<file path="src/rtl/cpx_issue_queue.sv">
// Issue queue for the complex-arithmetic execute stage. It buffers instructions, holds
// each one on the operand bus through divider stalls, and retires it with its tag.
module cpx_issue_queue #(
    parameter int         DATA_SIZE      = 8,
    parameter int         DEPTH          = 4,
    parameter int         TAG_W          = 4,
    parameter logic [3:0] DIV_OP         = 4'b0011,
    parameter logic [3:0] NOP_OP         = 4'b0000,
    parameter int         MAX_DIV_CYCLES = 15
) (
    input  logic                        clk,
    input  logic                        rst_n,
    input  logic                        in_valid,
    output logic                        in_ready,
    input  logic [3:0]                  in_op,
    input  logic signed [DATA_SIZE-1:0] in_a1,
    input  logic signed [DATA_SIZE-1:0] in_a2,
    input  logic signed [DATA_SIZE-1:0] in_b1,
    input  logic signed [DATA_SIZE-1:0] in_b2,
    input  logic [TAG_W-1:0]            in_tag,
    output logic [3:0]                  Op,
    output logic signed [DATA_SIZE-1:0] A1,
    output logic signed [DATA_SIZE-1:0] A2,
    output logic signed [DATA_SIZE-1:0] B1,
    output logic signed [DATA_SIZE-1:0] B2,
    input  logic                        Stall,
    input  logic signed [DATA_SIZE-1:0] ex_out1,
    input  logic signed [DATA_SIZE-1:0] ex_out2,
    output logic                        ret_valid,
    output logic [TAG_W-1:0]            ret_tag,
    output logic signed [DATA_SIZE-1:0] ret_out1,
    output logic signed [DATA_SIZE-1:0] ret_out2,
    output logic                        ret_err,
    output logic                        busy
);
    localparam int AW = $clog2(DEPTH);
    localparam int CW = $clog2(MAX_DIV_CYCLES + 1);
    localparam logic [AW:0]   FULL_CNT = (AW+1)'(DEPTH);
    localparam logic [CW-1:0] MAX_CNT  = CW'(MAX_DIV_CYCLES);

    typedef enum logic [1:0] {S_FLUSH, S_IDLE, S_EXEC, S_DIV_WAIT} state_t;

    typedef struct packed {
        logic [3:0]                  op;
        logic signed [DATA_SIZE-1:0] a1;
        logic signed [DATA_SIZE-1:0] a2;
        logic signed [DATA_SIZE-1:0] b1;
        logic signed [DATA_SIZE-1:0] b2;
        logic [TAG_W-1:0]            tag;
    } entry_t;

    state_t                      r_state, w_state_nx;
    logic [CW-1:0]               r_cnt, w_cnt_nx;
    entry_t                      r_mem [DEPTH];
    logic [AW-1:0]               r_wr, r_rd;
    logic [AW:0]                 r_count;

    entry_t                      w_in, w_head, w_next, w_sel;
    logic                        w_push, w_pop, w_full;
    logic                        w_head_avail, w_next_avail;
    logic                        w_load, w_use_next, w_drive_nop, w_drive_flush;
    logic                        w_retire, w_err, w_complete;

    logic [3:0]                  r_op;
    logic signed [DATA_SIZE-1:0] r_a1, r_a2, r_b1, r_b2;
    logic [TAG_W-1:0]            r_cur_tag;
    logic                        r_ret_valid, r_ret_err;
    logic [TAG_W-1:0]            r_ret_tag;
    logic signed [DATA_SIZE-1:0] r_ret_out1, r_ret_out2;

    assign w_full   = (r_count == FULL_CNT);
    assign in_ready = (r_state != S_FLUSH) && !w_full;
    assign w_push   = in_valid && in_ready;
    assign busy     = (r_state != S_IDLE) || (r_count != '0);

    assign w_in = '{op: in_op, a1: in_a1, a2: in_a2, b1: in_b1, b2: in_b2, tag: in_tag};

    // An empty queue forwards the incoming instruction so issue costs only one cycle.
    assign w_head       = (r_count == '0) ? w_in : r_mem[r_rd];
    assign w_head_avail = (r_count != '0) || w_push;
    assign w_next       = (r_count > (AW+1)'(1)) ? r_mem[r_rd + AW'(1)] : w_in;
    assign w_next_avail = (r_count > (AW+1)'(1)) || w_push;
    assign w_sel        = w_use_next ? w_next : w_head;

    always_ff @(posedge clk) begin
        if (!rst_n) begin
            r_state <= S_FLUSH;
            r_cnt   <= '0;
        end else begin
            r_state <= w_state_nx;
            r_cnt   <= w_cnt_nx;
        end
    end

    always_comb begin
        w_state_nx    = r_state;
        w_cnt_nx      = r_cnt;
        w_load        = 1'b0;
        w_use_next    = 1'b0;
        w_drive_nop   = 1'b0;
        w_drive_flush = 1'b0;
        w_retire      = 1'b0;
        w_err         = 1'b0;
        w_pop         = 1'b0;
        w_complete    = 1'b0;
        case (r_state)
            S_FLUSH: begin
                // r_cnt == 0 with DIV on the bus marks the launch cycle, where Stall is ignored.
                if (r_op != DIV_OP) begin
                    w_drive_flush = 1'b1;
                    w_cnt_nx      = '0;
                end else if (r_cnt == '0) begin
                    w_cnt_nx = CW'(1);
                end else if (!Stall || r_cnt == MAX_CNT) begin
                    w_state_nx  = S_IDLE;
                    w_drive_nop = 1'b1;
                    w_cnt_nx    = '0;
                end else begin
                    w_cnt_nx = r_cnt + CW'(1);
                end
            end
            S_IDLE: begin
                if (w_head_avail) begin
                    w_load     = 1'b1;
                    w_cnt_nx   = '0;
                    w_state_nx = (w_head.op == DIV_OP) ? S_DIV_WAIT : S_EXEC;
                end
            end
            S_EXEC: begin
                w_complete = 1'b1;
            end
            S_DIV_WAIT: begin
                if (r_cnt == '0) begin
                    w_cnt_nx = CW'(1);
                end else if (!Stall) begin
                    w_complete = 1'b1;
                end else if (r_cnt == MAX_CNT) begin
                    w_pop         = 1'b1;
                    w_retire      = 1'b1;
                    w_err         = 1'b1;
                    w_drive_flush = 1'b1;
                    w_cnt_nx      = '0;
                    w_state_nx    = S_FLUSH;
                end else begin
                    w_cnt_nx = r_cnt + CW'(1);
                end
            end
            default: begin
                w_state_nx = S_FLUSH;
            end
        endcase

        if (w_complete) begin
            w_pop    = 1'b1;
            w_retire = 1'b1;
            if (w_next_avail) begin
                w_load     = 1'b1;
                w_use_next = 1'b1;
                w_cnt_nx   = '0;
                w_state_nx = (w_next.op == DIV_OP) ? S_DIV_WAIT : S_EXEC;
            end else begin
                w_drive_nop = 1'b1;
                w_state_nx  = S_IDLE;
            end
        end
    end

    always_ff @(posedge clk) begin
        if (w_push) begin
            r_mem[r_wr] <= w_in;
        end
    end

    always_ff @(posedge clk) begin
        if (!rst_n) begin
            r_wr    <= '0;
            r_rd    <= '0;
            r_count <= '0;
        end else begin
            if (w_push) r_wr <= r_wr + AW'(1);
            if (w_pop)  r_rd <= r_rd + AW'(1);
            case ({w_push, w_pop})
                2'b10:   r_count <= r_count + (AW+1)'(1);
                2'b01:   r_count <= r_count - (AW+1)'(1);
                default: r_count <= r_count;
            endcase
        end
    end

    always_ff @(posedge clk) begin
        if (!rst_n) begin
            r_op      <= NOP_OP;
            r_a1      <= '0;
            r_a2      <= '0;
            r_b1      <= '0;
            r_b2      <= '0;
            r_cur_tag <= '0;
        end else if (w_load) begin
            r_op      <= w_sel.op;
            r_a1      <= w_sel.a1;
            r_a2      <= w_sel.a2;
            r_b1      <= w_sel.b1;
            r_b2      <= w_sel.b2;
            r_cur_tag <= w_sel.tag;
        end else if (w_drive_nop || w_drive_flush) begin
            r_op <= w_drive_flush ? DIV_OP : NOP_OP;
            r_a1 <= '0;
            r_a2 <= '0;
            r_b1 <= '0;
            r_b2 <= '0;
        end
    end

    always_ff @(posedge clk) begin
        if (!rst_n) begin
            r_ret_valid <= 1'b0;
            r_ret_tag   <= '0;
            r_ret_out1  <= '0;
            r_ret_out2  <= '0;
            r_ret_err   <= 1'b0;
        end else begin
            r_ret_valid <= w_retire;
            if (w_retire) begin
                r_ret_tag  <= r_cur_tag;
                r_ret_err  <= w_err;
                r_ret_out1 <= w_err ? '0 : ex_out1;
                r_ret_out2 <= w_err ? '0 : ex_out2;
            end
        end
    end

    assign Op        = r_op;
    assign A1        = r_a1;
    assign A2        = r_a2;
    assign B1        = r_b1;
    assign B2        = r_b2;
    assign ret_valid = r_ret_valid;
    assign ret_tag   = r_ret_tag;
    assign ret_out1  = r_ret_out1;
    assign ret_out2  = r_ret_out2;
    assign ret_err   = r_ret_err;

endmodule

</file>
<file path="config.mk">
export PLATFORM = asap7
export DESIGN_NAME = cpx_issue_queue
export DESIGN_NICKNAME = d
export VERILOG_FILES = /design/src/rtl/cpx_issue_queue.sv
export SDC_FILE = /design/constraint.sdc
export NUM_CORES = 1
export LEC_CHECK = 0
export BUFFER_PORTS_ARGS = -buffer_cell BUFx4_ASAP7_75t_R
export CORE_UTILIZATION = 55
export CORNER = BC
export DETAILED_ROUTE_END_ITERATION = 6
export GPL_TIMING_DRIVEN = 0
export HOLD_SLACK_MARGIN = 8.0
export PLACE_DENSITY_LB_ADDON = 0.08
export SYNTH_ARGS = -nofsm -noshare
export SYNTH_HDL_FRONTEND = slang
export SYNTH_SLANG_ARGS = --single-unit
export TNS_END_PERCENT = 100
</file>
<file path="constraint.sdc">
# times in ps, capacitances in fF
create_clock -name clk -period 390 [get_ports clk]
set_clock_uncertainty 10 [all_clocks]
set_input_delay 97.5 -clock clk [delete_from_list [all_inputs] [get_ports clk]]
set_output_delay 97.5 -clock clk [all_outputs]
set_load 0.5 [all_outputs]
</file>
**Word-level counts from Yosys, hierarchy flattened**

Memories as Yosys holds them, arrays and structs flattened. A register that Yosys moved wholly into a read port is not among the register bits.
Index checks and enable logic that the tools add are counted.

- Reduce and logical (&&, ||, !) cells: 18
- $lt $le $gt $ge: 1
- $add $sub $neg: 5
- Eq/ne operators: 18
- Muxes and demuxes: 62

Operators by type and width:

| cell | count |
|---|---|
| 40-bit two-way mux | 3 |
| 8-bit two-way mux | 7 |
| 4-bit two-way mux | 11 |
| 1-bit two-way mux | 24 |
| 2-bit two-way mux | 12 |
| 3-bit inequality test (second input constant) | 7 |
| 4-bit case mux with 3 select lines | 1 |
| 4-bit by 2-bit == test with 1-bit output (second input constant) | 2 |
| 8-bit AND reduction | 1 |
| 2-bit == test (second input constant) | 3 |
| 2-bit case mux with 3 select lines | 1 |
| 3-bit case mux with 2 select lines | 1 |
| 2-bit nonzero test | 3 |
| 1-bit logical OR | 5 |
| 2-bit by 1-bit adder with 2-bit output (second input constant) | 2 |
| 4-bit by 1-bit adder with 4-bit output (second input constant) | 1 |
| 2-bit by 1-bit == test with 1-bit output (second input constant) | 2 |
| 4-bit == test (second input constant) | 1 |
| 4-bit logical NOT | 1 |
| 4-bit by 2-bit inequality test with 1-bit output (second input constant) | 1 |
| 1-bit case mux with 2 select lines | 2 |
| 4-bit nonzero test | 1 |
| 3-bit by 1-bit adder with 3-bit output (second input constant) | 1 |
| 3-bit == test (second input constant) | 1 |
| other kinds (8) | 10 |

- Word-level logic and storage cells: 121
- Memories: 1
- Flip-flop bits (word level): 75
- Memory bits (writable): 160
- Bits of input ports: 60

Memory list:

| name | words | bits a word | read ports | clocked after Yosys merged registers in | wr ports | RTL line | source |
|---|---|---|---|---|---|---|---|
| r_mem | 4 | 40 | 2 | 1 | 1 | 54 | `entry_t r_mem [DEPTH];` |

**Longest topological paths before layout**

Gate-level depths: netlist of run 1.

- Depth after elaboration: 11
- Depth in mapped cells: 10
- Gate-level depth less buffers: 6

**Worst setup path before layout of run 1**

Ideal clock, no wire load.

- Path type: input to register
- Start point: input port Stall
- End point: register r_a1[0] (netlist: A1[0])
- Data required time: 370.8 ps
- Stages on the path: 9
- Buffers on the path: 4
- Setup slack: 96.4 ps
- Arrival: 274.4 ps
- Path through: BUFx2 -> AO221x1 -> OA21x2 -> BUFx6f -> OR2x2 -> BUFx6f -> BUFx6f -> AO222x2 -> AO32x1

- Longest elaborated chain between the ends: 10
- Elaborated cells between the ends (all ways): 20
- Those cells by class: 16 x mux; 4 x reduce/logical

Ends and longest elaborated chain:

| what | RTL line | source |
|---|---|---|
| from (decl) | 26 | `input logic Stall,` |
| 1-bit logical NOT | - |  |
| 1-bit logical OR | 114 | `end else if (!Stall \|\| r_cnt == MAX_CNT) begin` |
| 1-bit two-way mux | 114 |  |
| 1-bit two-way mux | 112 | `end else if (r_cnt == '0) begin` |
| 1-bit two-way mux | 109 | `if (r_op != DIV_OP) begin` |
| 1-bit two-way mux | 106 | `case (r_state)` |
| 1-bit two-way mux | 156 | `if (w_next_avail) begin` |
| 1-bit two-way mux | 153 | `if (w_complete) begin` |
| 1-bit logical OR | 205 | `end else if (w_drive_nop \|\| w_drive_flush) begin` |
| 2-bit nonzero test (no source line) | - |  |
| to (signal assigned) | 200 | `r_a1 <= w_sel.a1;` |
| to (decl) | 65 | `logic signed [DATA_SIZE-1:0] r_a1, r_a2, r_b1, r_b2;` |

Parallel ways exist; a longest one is shown, timed or not.
A chain may end at the register's enable or synchronous reset.

**Worst setup path in the final report of run 1**

- Start point: register r_state[1]
- End point: output port busy

- Longest elaborated chain between the ends: 2

Ends and longest elaborated chain:

| what | RTL line | source |
|---|---|---|
| from (decl) | 52 | `state_t r_state, w_state_nx;` |
| from (signal assigned) | 90 | `r_state <= w_state_nx;` |
| 2-bit by 1-bit inequality test with 1-bit output | 74 | `assign busy = (r_state != S_IDLE) \|\| (r_count != '0);` |
| 1-bit logical OR | 74 |  |
| to (decl) | 34 | `output logic busy` |

Every way passes these cells.

==> flow_metrics.py, run 1 <==
metrics = {
    "yosys": {
        "synthCells": 1528,
        "ys_seq_area_share_pct": 37.32,
        "syn_area_per_cell_um2": 0.1212,
        "yosys_warnings": 1,
        "synth-seq-cells": 237,
        "syn_nets": 1588,
        "synthDistinctLibCells": 36,
        "synth.cell_area_um2": 185.2,
    },
    "cts": {
        "clk_latency_ps": 75,
        "clockRootBuffer": "BUFx4",
        "cts_tree": "built",
        "cts_buffer_depth": 3,
        "cts.sinks": 237,
        "cts_buffers": 28,
        "path_clk_slew_ps": 14,
        "postCtsSetupRepairBufs": 0,
        "htree_levels": 1,
        "cts_hold_buf": 0,
        "cts_resized": 0,
    },
    "layout": {
        "area_growth_pct": 12.53,
        "antenna_cells": 0,
        "fin_cells": 1831,
        "final_nets": 1736,
        "drive_above_1_share_pct": 36.24,
    },
    "grt": {
        "gr-usage-m3_pct": 29.53,
        "grt_max_degree": 14,
        "grtUsagem4_pct": 3.635,
        "first_global_vias": 13110,
        "grt-ovfl-total": 0,
        "global_route.peak_usage_layer": "M2",
        "global_route.usage.m2_pct": 32.00,
        "grt_usage_pct": 14.05,
        "grt_pass1_wl_mm": 7.241,
    },
    "sta": {
        "worst_pin_slew_ps": 68.12,
        "period_share_pct": 85.16,
        "fin_crit_ps": 332.1,
        "hold_viol_final": 0,
        "rsz0062_at_grt": "false",
        "finalSetupTns_ps": 0,
        "setup_viol": 0,
        "whs_ps": 32.50,
        "fmax_mhz": 3011,
        "maxSlewViolCount": 0,
        "slew_headroom_pct": 78.71,
    },
    "power_and_ir_drop": {
        "p_comb_share_pct": 13.4,
        "p_int_mw": 1.620,
        "seqPwrFrac_pct": 49.3,
        "leakagePower_nw": 149.8,
        "clkPwrFrac_pct": 37.4,
        "switchingPower_uw": 500.4,
        "peakVddDrop_mv": 2.655,
        "power.density_nw_per_um2": 10180,
        "power.share.switching_pct": 23.59,
    },
    "routing": {
        "route.m4.wl_um": 631,
        "m2Wirelength_mm": 1.723,
        "initialDrtViolationCount": 349,
        "wl_mm": 4.921,
        "dr_wl_m3_mm": 2.392,
        "final_antenna_net_count": 0,
        "detail_route.wl_per_cell_um": 2.688,
        "vias_per_cell": 8.055,
        "num_vias": 14750,
        "dr.pass1.iters": 4,
        "post-route-drc-count": 0,
    },
    "die": {
        "initial_core_util_pct": 55.92,
        "fp.dieH_um": 20.35,
        "die_area_um2": 414.1,
        "rows": 67,
        "io-pin-count": 120,
        "die-width_um": 20.35,
        "coreArea_um2": 331.2,
    },
    "critical_path": {
        "slowest_delay_ps": 50,
        "end_kind": "primary output",
        "cp.buffers_inverters": 3,
        "worstPathArrival_ps": 225,
        "slowest_stage": "DFFHQNx1",
        "crit_chain": "BUFx2 > INVx1 > OR3x1 > BUFx4",
        "crit_family": "buffers and inverters",
        "cp_max_fo": 10,
        "path_class": "flip-flop to primary output",
        "crit_required_ps": 283,
        "worstSetupStartpointType": "flip-flop",
    },
    "placement": {
        "placed_cells": 1780,
        "gp_congestion": 0.6094,
        "hpwlAfterDp_mm": 3.467,
        "io_buffers": 118,
    },
    "hold_path": {
        "hp-class": "primary input to flip-flop",
    },
    "job": {
        "drv_cap": 0,
    },
    "run_status": {
        "status": "finished clean",
    },
}
state kept, by name, summed over array words and instances (netlist names), named ones only:
signal,count
r_count,3
ret_out2,8
ret_err,1
r_cur_tag,4
B2,8
A1,8
A2,8
r_wr,2
ret_tag,4
r_cnt,4
r_mem,160
r_rd,2
Op,4
ret_valid,1
ret_out1,8
B1,8
r_state,2
through the flow:
stage / power [mW] / setup slack (ps) / utilization, % / area (µm²)
2_1_floorplan: 1.300 / 96.43 / - / 185.2
3_3_place_gp: 1.354 / 68.19 / 60.74 / 201.1
3_5_place_dp: 1.356 / 68.91 / 60.74 / 201.1
4_1_cts: 2.117 / 57.34 / 62.93 / 208.4
5_1_grt: 2.163 / 48.62 / 62.93 / 208.4
6_report: 2.121 / 57.88 / 62.93 / 208.4
cell usage after synthesis:
| master | n | area share, % |
|---|---|---|
| OAI21x1 | 7 | 0.44 |
| AOI221x1 | 1 | 0.11 |
| AO211x2 | 2 | 0.25 |
| AO22x1 | 3 | 0.21 |
| OA211x2 | 119 | 7.5 |
| OA31x2 | 9 | 1.1 |
| AOI21x1 | 2 | 0.13 |
| OR3x1 | 9 | 0.43 |
| AND5x1 | 1 | 0.063 |
| BUFx6f | 8 | 0.63 |
| AO32x1 | 35 | 2.2 |
| NAND2x1 | 169 | 8.0 |
| AO221x1 | 5 | 0.39 |
| INVx1 | 164 | 3.9 |
| NOR2x2 | 1 | 0.079 |
| XNOR2x2 | 6 | 0.52 |
| OA22x2 | 1 | 0.079 |
| OA33x2 | 1 | 0.079 |
| AND4x2 | 1 | 0.063 |
| OAI22x1 | 1 | 0.079 |
| AO222x2 | 23 | 2.2 |
| AND2x2 | 22 | 1.0 |
| AND2x4 | 1 | 0.079 |
| AO21x1 | 250 | 12 |
| OR4x1 | 6 | 0.33 |
| OR2x2 | 10 | 0.47 |
| AND4x1 | 3 | 0.17 |
| DFFHQNx1 | 237 | 37 |
| BUFx3 | 3 | 0.14 |
| NAND2x2 | 1 | 0.079 |
| INVx2 | 1 | 0.031 |
| NOR2x1 | 175 | 8.3 |
| OA21x2 | 118 | 6.5 |
| AND3x1 | 12 | 0.57 |
| NAND3x1 | 2 | 0.17 |
| BUFx2 | 119 | 4.7 |
path summary, 6_finish.rpt:
kind,startpoint,to,slack (ps),cells past startpoint
max,r_state[1]$_SDFFE_PN0P_,busy,58,4
min,in_a2[2],r_mem[3][22]$_DFFE_PP_,32,2
max reg2reg,r_state[1]$_SDFFE_PN0P_,B2[4]$_SDFFE_PN0P_,108,9
min reg2reg,A1[0]$_SDFFE_PN0P_,A1[0]$_SDFFE_PN0P_,34,2
final cells by class:
| cell class | instances | area, µm² |
|---|---|---|
| fillers | 1808 | 122.8 |
| plain buffers | 130 | 10.10 |
| clock inverters | 1 | 0.07290 |
| multi-input cells | 996 | 98.75 |
| inverters | 165 | 7.232 |
| flip-flops and latches | 237 | 69.11 |
| clock buffers | 50 | 7.173 |
| repair buffers | 118 | 12.04 |
| well taps | 134 | 3.907 |
layer usage:
metal  vias to the layer above  share of wire [%]
M1                        5516                  -
M2                        7928                 35
M3                        1139                 49
M4                         162                 13
M5                           4                3.4
M6                           0               0.12
M7                           -                  0
cell usage in the layout, fill, tap and decap left out, types with 8 or more instances in the layout:
master,Yosys,routed
BUFx4,0,121
OR3x1,9,9
OA31x2,9,9
AO222x2,23,23
DFFHQNx1,237,237
BUFx2,119,130
INVx1,164,164
AND2x2,22,22
AND3x1,12,12
BUFx8,0,26
NOR2x1,175,175
NAND2x1,169,169
OA21x2,118,118
AO21x1,250,250
OA211x2,119,119
OR2x2,10,10
BUFx6f,8,8
AO32x1,35,35
kinds of logic (layout without fill, tap and decap cells):
family | count (synthesis) | count (layout) | share of synthesized area (%)
and+or+nand+nor | 413 | 413 | 19.78
AOI/OAI and AO/OA | 577 | 577 | 33.02
xor gates and xnor gates | 6 | 6 | 0.5196
DFF | 237 | 237 | 37.32
buffers and inverters | 295 | 464 | 9.361
power by group through the flow:
stage                     combinational, mW  sequential [mW]  clock (mW)
after floorplan                       0.228             1.07           0
after global placement                0.278             1.08           0
after detailed placement              0.280             1.08           0
after CTS                             0.282             1.05       0.790
after global routing                  0.296             1.05       0.820
final                                 0.284             1.05       0.792
No activity file was read; power rests on OpenSTA's default activity.
==> inputs of run 2 (changes only) <==
- ABC_AREA: unset -> 1
- CTS_CLUSTER_DIAMETER: unset -> 40
==> run 2 against run 1 <==
Routed wire length is 10% higher. Total power is 1.6% lower. Largest power group unchanged. First-iteration DRC count is 9.2% lower. Synthesized cell count is 8.6% higher. Design area is 9.3% higher. Via count is 5.4% higher. Flip-flop and latch count stayed put. Fmax is 2.2% higher. Critical path depth is 1 higher. Setup slack better by 7.0 ps. Core utilization is 1.3 points lower.
==> flow_metrics.py, run 2 <==
metrics = {
    "power_and_ir_drop": {
        "leakagePower_nw": 153.6,
        "power.density_nw_per_um2": 9162,
        "seqPwrFrac_pct": 50.7,
        "p_comb_share_pct": 14.2,
        "power.share.switching_pct": 24.91,
        "peakVddDrop_mv": 2.651,
        "clkPwrFrac_pct": 35.2,
        "switchingPower_uw": 519.9,
        "p_int_mw": 1.567,
    },
    "cts": {
        "clockRootBuffer": "BUFx4",
        "cts_tree": "built",
        "path_clk_slew_ps": 12,
        "clk_latency_ps": 77,
        "htree_levels": 1,
        "cts_buffers": 29,
        "cts_buffer_depth": 3,
        "cts_hold_buf": 0,
        "postCtsSetupRepairBufs": 0,
        "cts_resized": 0,
        "cts.sinks": 237,
    },
    "critical_path": {
        "worstSetupStartpointType": "flip-flop",
        "cp_max_fo": 8,
        "rrSetupSlack_ps": 107,
        "crit_required_ps": 283,
        "end_kind": "primary output",
        "ff2ff_path_depth": 10,
        "path_class": "flip-flop to primary output",
        "worstPathArrival_ps": 218,
        "reg2reg_from": "r_state[0]$_SDFFE_PN0P_",
        "r2r-end": "B2[7]$_SDFFE_PN0P_",
    },
    "hold_path": {
        "hp-class": "flip-flop to flip-flop",
        "hold_end": "ret_tag[0]$_SDFFE_PN0P_",
        "hold_path.startpoint": "ret_tag[0]$_SDFFE_PN0P_",
        "whs_path_depth": 1,
    },
    "yosys": {
        "synth.most_common_cell": "AO21x1",
        "ys.flop_type": "DFFHQNx1",
        "ys_top_cells_by_count": "AO21x1, NOR2x1, DFFHQNx1, NAND2x1, AOI21x1",
        "syn_area_per_cell_um2": 0.1236,
        "yosys_warnings": 1,
        "synth.cell_area_um2": 205.1,
        "synth_area_leaders": "DFFHQNx1, AO21x1, NOR2x1, AOI21x1, NAND2x1",
        "synth_top_area_cell": "DFFHQNx1",
        "syn_nets": 1719,
        "ys_seq_area_share_pct": 33.70,
        "synth-seq-cells": 237,
        "synthDistinctLibCells": 28,
        "synthCells": 1659,
        "ys_async_sr_fraction_pct": 0,
        "yosysTopAreaCellShare_pct": 33.70,
    },
    "routing": {
        "num_vias": 15550,
        "wl_mm": 5.416,
        "dr.pass1.iters": 4,
        "initialDrtViolationCount": 317,
        "final_antenna_net_count": 0,
        "vias_per_cell": 7.910,
        "detail_route.wl_per_cell_um": 2.755,
        "post-route-drc-count": 0,
    },
    "sta": {
        "whs_ps": 26.80,
        "period_share_pct": 83.35,
        "rsz0062_at_grt": "false",
        "worst_pin_slew_ps": 81.64,
        "maxSlewViolCount": 0,
        "setup_viol": 0,
        "slew_headroom_pct": 74.49,
        "hold_viol_final": 0,
        "fin_crit_ps": 325.1,
        "finalSetupTns_ps": 0,
        "fmax_mhz": 3076,
    },
    "grt": {
        "grt_max_degree": 14,
        "grt_pass1_wl_mm": 7.966,
        "grt_usage_pct": 14.09,
        "grt-ovfl-total": 0,
        "first_global_vias": 13850,
    },
    "layout": {
        "top_register": "r_mem",
        "fin_cells": 1966,
        "finish.utilization_pct": 61.64,
        "antenna_cells": 0,
        "largest_reg_flops": 160,
        "final_cell_mix": "AO21x1, NOR2x1, DFFHQNx1",
        "area_growth_pct": 11.08,
        "layout_commonest_cell": "AO21x1",
        "drive_above_1_share_pct": 24.62,
        "final_nets": 1869,
    },
    "run_status": {
        "status": "finished clean",
    },
    "die": {
        "fp.dieH_um": 21.31,
        "io-pin-count": 120,
        "coreArea_um2": 369.6,
        "die-width_um": 21.31,
        "die_area_um2": 454.1,
        "initial_core_util_pct": 55.50,
        "rows": 71,
    },
    "job": {
        "drv_cap": 0,
    },
    "placement": {
        "hpwlAfterDp_mm": 3.821,
        "gp_congestion": 0.5838,
        "placed_cells": 1920,
        "io_buffers": 119,
    },
}
## run 2: cell types whose count changed in the layout (fill, tap and decap cells not counted), moves of 23 or more
| cell | previous run | this run |
|---|---|---|
| AOI21x1 | 2 | 123 |
| OA211x2 | 119 | 0 |
| OAI21x1 | 7 | 106 |
| NOR2x1 | 175 | 254 |
| OA21x2 | 118 | 57 |
| INVx1 | 164 | 104 |
| OAI22x1 | 1 | 55 |
| AND2x2 | 22 | 61 |
| NAND3x1 | 2 | 39 |
| AO32x1 | 35 | 0 |
| NAND2x1 | 169 | 142 |
| AO222x2 | 23 | 0 |
| AO22x1 | 3 | 26 |
| BUFx3 | 3 | 26 |
## run 2: through the flow
| step | setup WS (ps) | area [µm²] | power [mW] |
|---|---|---|---|
| 6_report | 64.92 | 227.8 | 2.087 |
| 4_1_cts | 63.40 | 227.8 | 2.088 |
| 5_1_grt | 55.03 | 227.8 | 2.134 |
| 2_1_floorplan | 129.3 | 205.1 | 1.323 |
| 3_3_place_gp | 78.92 | 221.4 | 1.378 |
| 3_5_place_dp | 77.69 | 221.4 | 1.381 |
## run 2: power by group through the flow
stage | clock (mW) | sequential [mW] | combinational [mW]
6_report | 0.734 | 1.06 | 0.296
5_1_grt | 0.766 | 1.06 | 0.307
4_1_cts | 0.735 | 1.06 | 0.295
3_5_place_dp | 0 | 1.09 | 0.294
3_3_place_gp | 0 | 1.09 | 0.292
2_1_floorplan | 0 | 1.08 | 0.241
## run 2: cell type report
class	instances	area, µm²
buffer	133	11.27
inverter	109	4.928
timing repair buffer	119	12.15
tap	142	4.141
sequential	237	69.11
fill	2063	141.7
clock buffer	46	6.430
multi-input combinational	1180	119.8
## run 2: metal layers
metal | vias up | track usage, % | wire length [µm]
M2 | 8529 | 34.65 | 2122
M1 | 5837 | - | -
M6 | 0 | 0 | 0
M3 | 1043 | 28.78 | 2594
M5 | 0 | 2.620 | 138
M7 | - | 0 | 0
M4 | 142 | 2.328 | 560
## run 2: cell families after synthesis
kind of cell	Yosys count	share of synthesized area, %
simple gates	537	24.70
flops	237	33.70
compound gates	642	33.63
buf+inv	242	7.898
xor+xnor	1	0.07820
## run 2: how the worst max path moves through the flow
| stage | slack (ps) | end | cells after the start | startpoint |
|---|---|---|---|---|
| global placement | 79 | B2[7]$_SDFFE_PN0P_ | 11 | Stall |
| floorplan | 129 | Op[1]$_SDFFE_PN0P_ | 10 | Stall |
| global route | 55 | busy | 5 | r_count[2]$_SDFFE_PN0P_ |
| finish | 65 | busy | 5 | r_count[2]$_SDFFE_PN0P_ |
| detailed placement | 78 | B2[7]$_SDFFE_PN0P_ | 11 | Stall |
| CTS | 63 | busy | 5 | r_count[2]$_SDFFE_PN0P_ |
## run 2: worst max-delay path, stage by stage (launching register included)
cell      delay (ps)
DFFHQNx1          34
BUFx3             22
NAND2x2           24
NOR2x2            23
NAND2x1           16
BUFx4             21
==> inputs of run 3 (changes only) <==
- clock period: 390 -> 270 ps (I/O delays scaled with it)
==> run 3 against run 2 <==
Critical path depth rose by 3. First-iteration DRC count fell by 23%. Combinational power rose by 50%. Routed wire length rose by 0.59%. Design area rose by 2.2%. Final cell count rose by 3.2%. Core utilization rose by 1.3 points. Via count rose by 1.4%. Non-clock buffer count rose by 62. Critical endpoint is now B2[0]$_SDFFE_PN0P_.
==> flow_metrics.py, run 3 (synthesis gave the netlist of run 2 again) <==
metrics = {
    "sta": {
        "finalSetupTns_ps": 0,
        "period_share_pct": 97.63,
        "hold_viol_final": 0,
        "setup_ws_ps": 6.400,
        "setup_viol": 0,
        "fmax_mhz": 3794,
        "rsz0062_at_grt": "true",
        "worst_pin_slew_ps": 83.16,
        "maxSlewViolCount": 0,
        "whs_ps": 12.53,
        "slew_headroom_pct": 74.01,
        "fin_crit_ps": 263.6,
    },
    "grt": {
        "grt_pass1_wl_mm": 8.028,
        "grt_max_degree": 14,
        "first_global_vias": 14110,
        "grt-ovfl-total": 0,
        "grt_usage_pct": 14.16,
    },
    "layout": {
        "fin_area_um2": 232.7,
        "layout_commonest_cell": "AO21x1",
        "final_cell_mix": "AO21x1, NOR2x1, DFFHQNx1",
        "final_nets": 1931,
        "antenna_cells": 0,
        "area_growth_pct": 13.46,
        "finish.utilization_pct": 62.97,
        "top_register": "r_mem",
        "fin_cells": 2028,
        "drive_above_1_share_pct": 27.20,
        "largest_reg_flops": 160,
    },
    "critical_path": {
        "worstSetupStartpointType": "flip-flop",
        "r2r-end": "B2[0]$_SDFFE_PN0P_",
        "crit_path_end": "B2[0]$_SDFFE_PN0P_",
        "crit_start": "r_state[0]$_SDFFE_PN0P_",
        "crit_required_ps": 321,
        "path_class": "flip-flop to flip-flop",
        "slowest_stage": "DFFHQNx2",
        "slowest_delay_ps": 49,
        "crit_chain": "NAND2x2 > BUFx3 > AOI211x1 > AND2x2 > NOR2x2 > BUFx2 > NAND3x1 > AOI21x1",
        "worstPathArrival_ps": 314,
        "cp_max_fo": 10,
        "rrSetupSlack_ps": 6,
        "end_kind": "flip-flop",
        "reg2reg_from": "r_state[0]$_SDFFE_PN0P_",
        "ff2ff_path_depth": 8,
    },
    "cts": {
        "cts_buffers": 29,
        "cts_tree": "built",
        "htree_levels": 1,
        "path_clk_slew_ps": 12,
        "clk_latency_ps": 76,
        "clockRootBuffer": "BUFx4",
        "cts_buffer_depth": 3,
        "cts.sinks": 237,
    },
    "die": {
        "io-pin-count": 120,
        "die_area_um2": 454.1,
        "die-width_um": 21.31,
        "fp.dieH_um": 21.31,
        "initial_core_util_pct": 55.50,
        "coreArea_um2": 369.6,
        "rows": 71,
    },
    "placement": {
        "placed_cells": 1920,
        "dpl_worst_slack_ps": -12.31,
        "io_buffers": 119,
        "placed_area_um2": 221.4,
        "hpwlAfterDp_mm": 3.821,
        "gp_congestion": 0.5838,
    },
    "power_and_ir_drop": {
        "peakVddDrop_mv": 3.832,
        "power.density_nw_per_um2": 13020,
        "leakagePower_nw": 158.1,
        "power_mw": 3.029,
    },
    "run_status": {
        "status": "finished clean",
    },
    "routing": {
        "post-route-drc-count": 0,
        "initialDrtViolationCount": 244,
        "route.m4.wl_um": 563,
        "final_antenna_net_count": 0,
        "dr.pass1.iters": 4,
        "dr_wl_m3_mm": 2.630,
        "detail_route.wl_per_cell_um": 2.686,
        "m2Wirelength_mm": 2.124,
        "vias_per_cell": 7.775,
        "num_vias": 15770,
        "wl_mm": 5.448,
    },
    "hold_path": {
        "hold_path.startpoint": "ex_out2[6]",
        "hp-class": "primary input to flip-flop",
    },
    "job": {
        "drv_cap": 0,
    },
}
[run 3: cell count changes in the layout (fill, tap and decap cells not counted)]
cell	previous run	this run
BUFx2	109	155
BUFx3	26	40
BUFx6f	6	8
DFFHQNx1	237	236
DFFHQNx2	0	1
INVx1	104	103
INVx2	2	3
[run 3: area by class of cell]
type                            instances  area, µm²
Buffer                                132      11.36
Clock buffer                           46      6.430
Fill cell                            2066      136.8
Inverter                              109      4.943
Multi-Input combinational cell       1180      119.8
Sequential cell                       237      69.12
Tap cell                              142      4.141
Timing Repair Buffer                  182      16.93
[run 3: critical path: cells and delay by family, from the launching register on]
| family | cells | cell delay, ps |
|---|---|---|
| AO/OA/AOI/OAI | 2 | 36 |
| AND/OR/NAND/NOR | 4 | 80 |
| buffers and inverters | 2 | 60 |
| flip-flops | 1 | 49 |
[run 3: how the worst min path moves through the flow]
stage,endpoint,cells past startpoint
after global placement,ret_tag[3]$_SDFFE_PN0P_,1
after CTS,ret_out2[6]$_SDFFE_PN0P_,3
after detailed placement,ret_tag[2]$_SDFFE_PN0P_,1
final,ret_out2[6]$_SDFFE_PN0P_,3
after floorplan,ret_tag[0]$_SDFFE_PN0P_,1
after global routing,ret_out2[6]$_SDFFE_PN0P_,3
[run 3: power breakdown]
| part | switching [mW] | total (mW) | internal, mW |
|---|---|---|---|
| registers | 0.0736 | 1.53 | 1.45 |
| logic | 0.200 | 0.443 | 0.243 |
| clock network | 0.480 | 1.06 | 0.579 |
| total | 0.753 | 3.03 | 2.28 |
[run 3: layer usage]
metal	part of all wire, %	GRT usage, %
M3	48	29.17
M7	0	0
M5	2.4	2.486
M2	39	34.61
M6	0	0
M4	10	2.371
[run 3: repair_timing]
| item | CTS | global route |
|---|---|---|
| resized for setup | 2 | 6 |
| endpoints found under the setup margin | 22 | 35 |
| setup buffers | 4 | 9 |
| gates cloned | 0 | 0 |
| pin swaps | 3 | 3 |
| hold buffers | 45 | 5 |
| hold endpoints to repair | 166 | 5 |
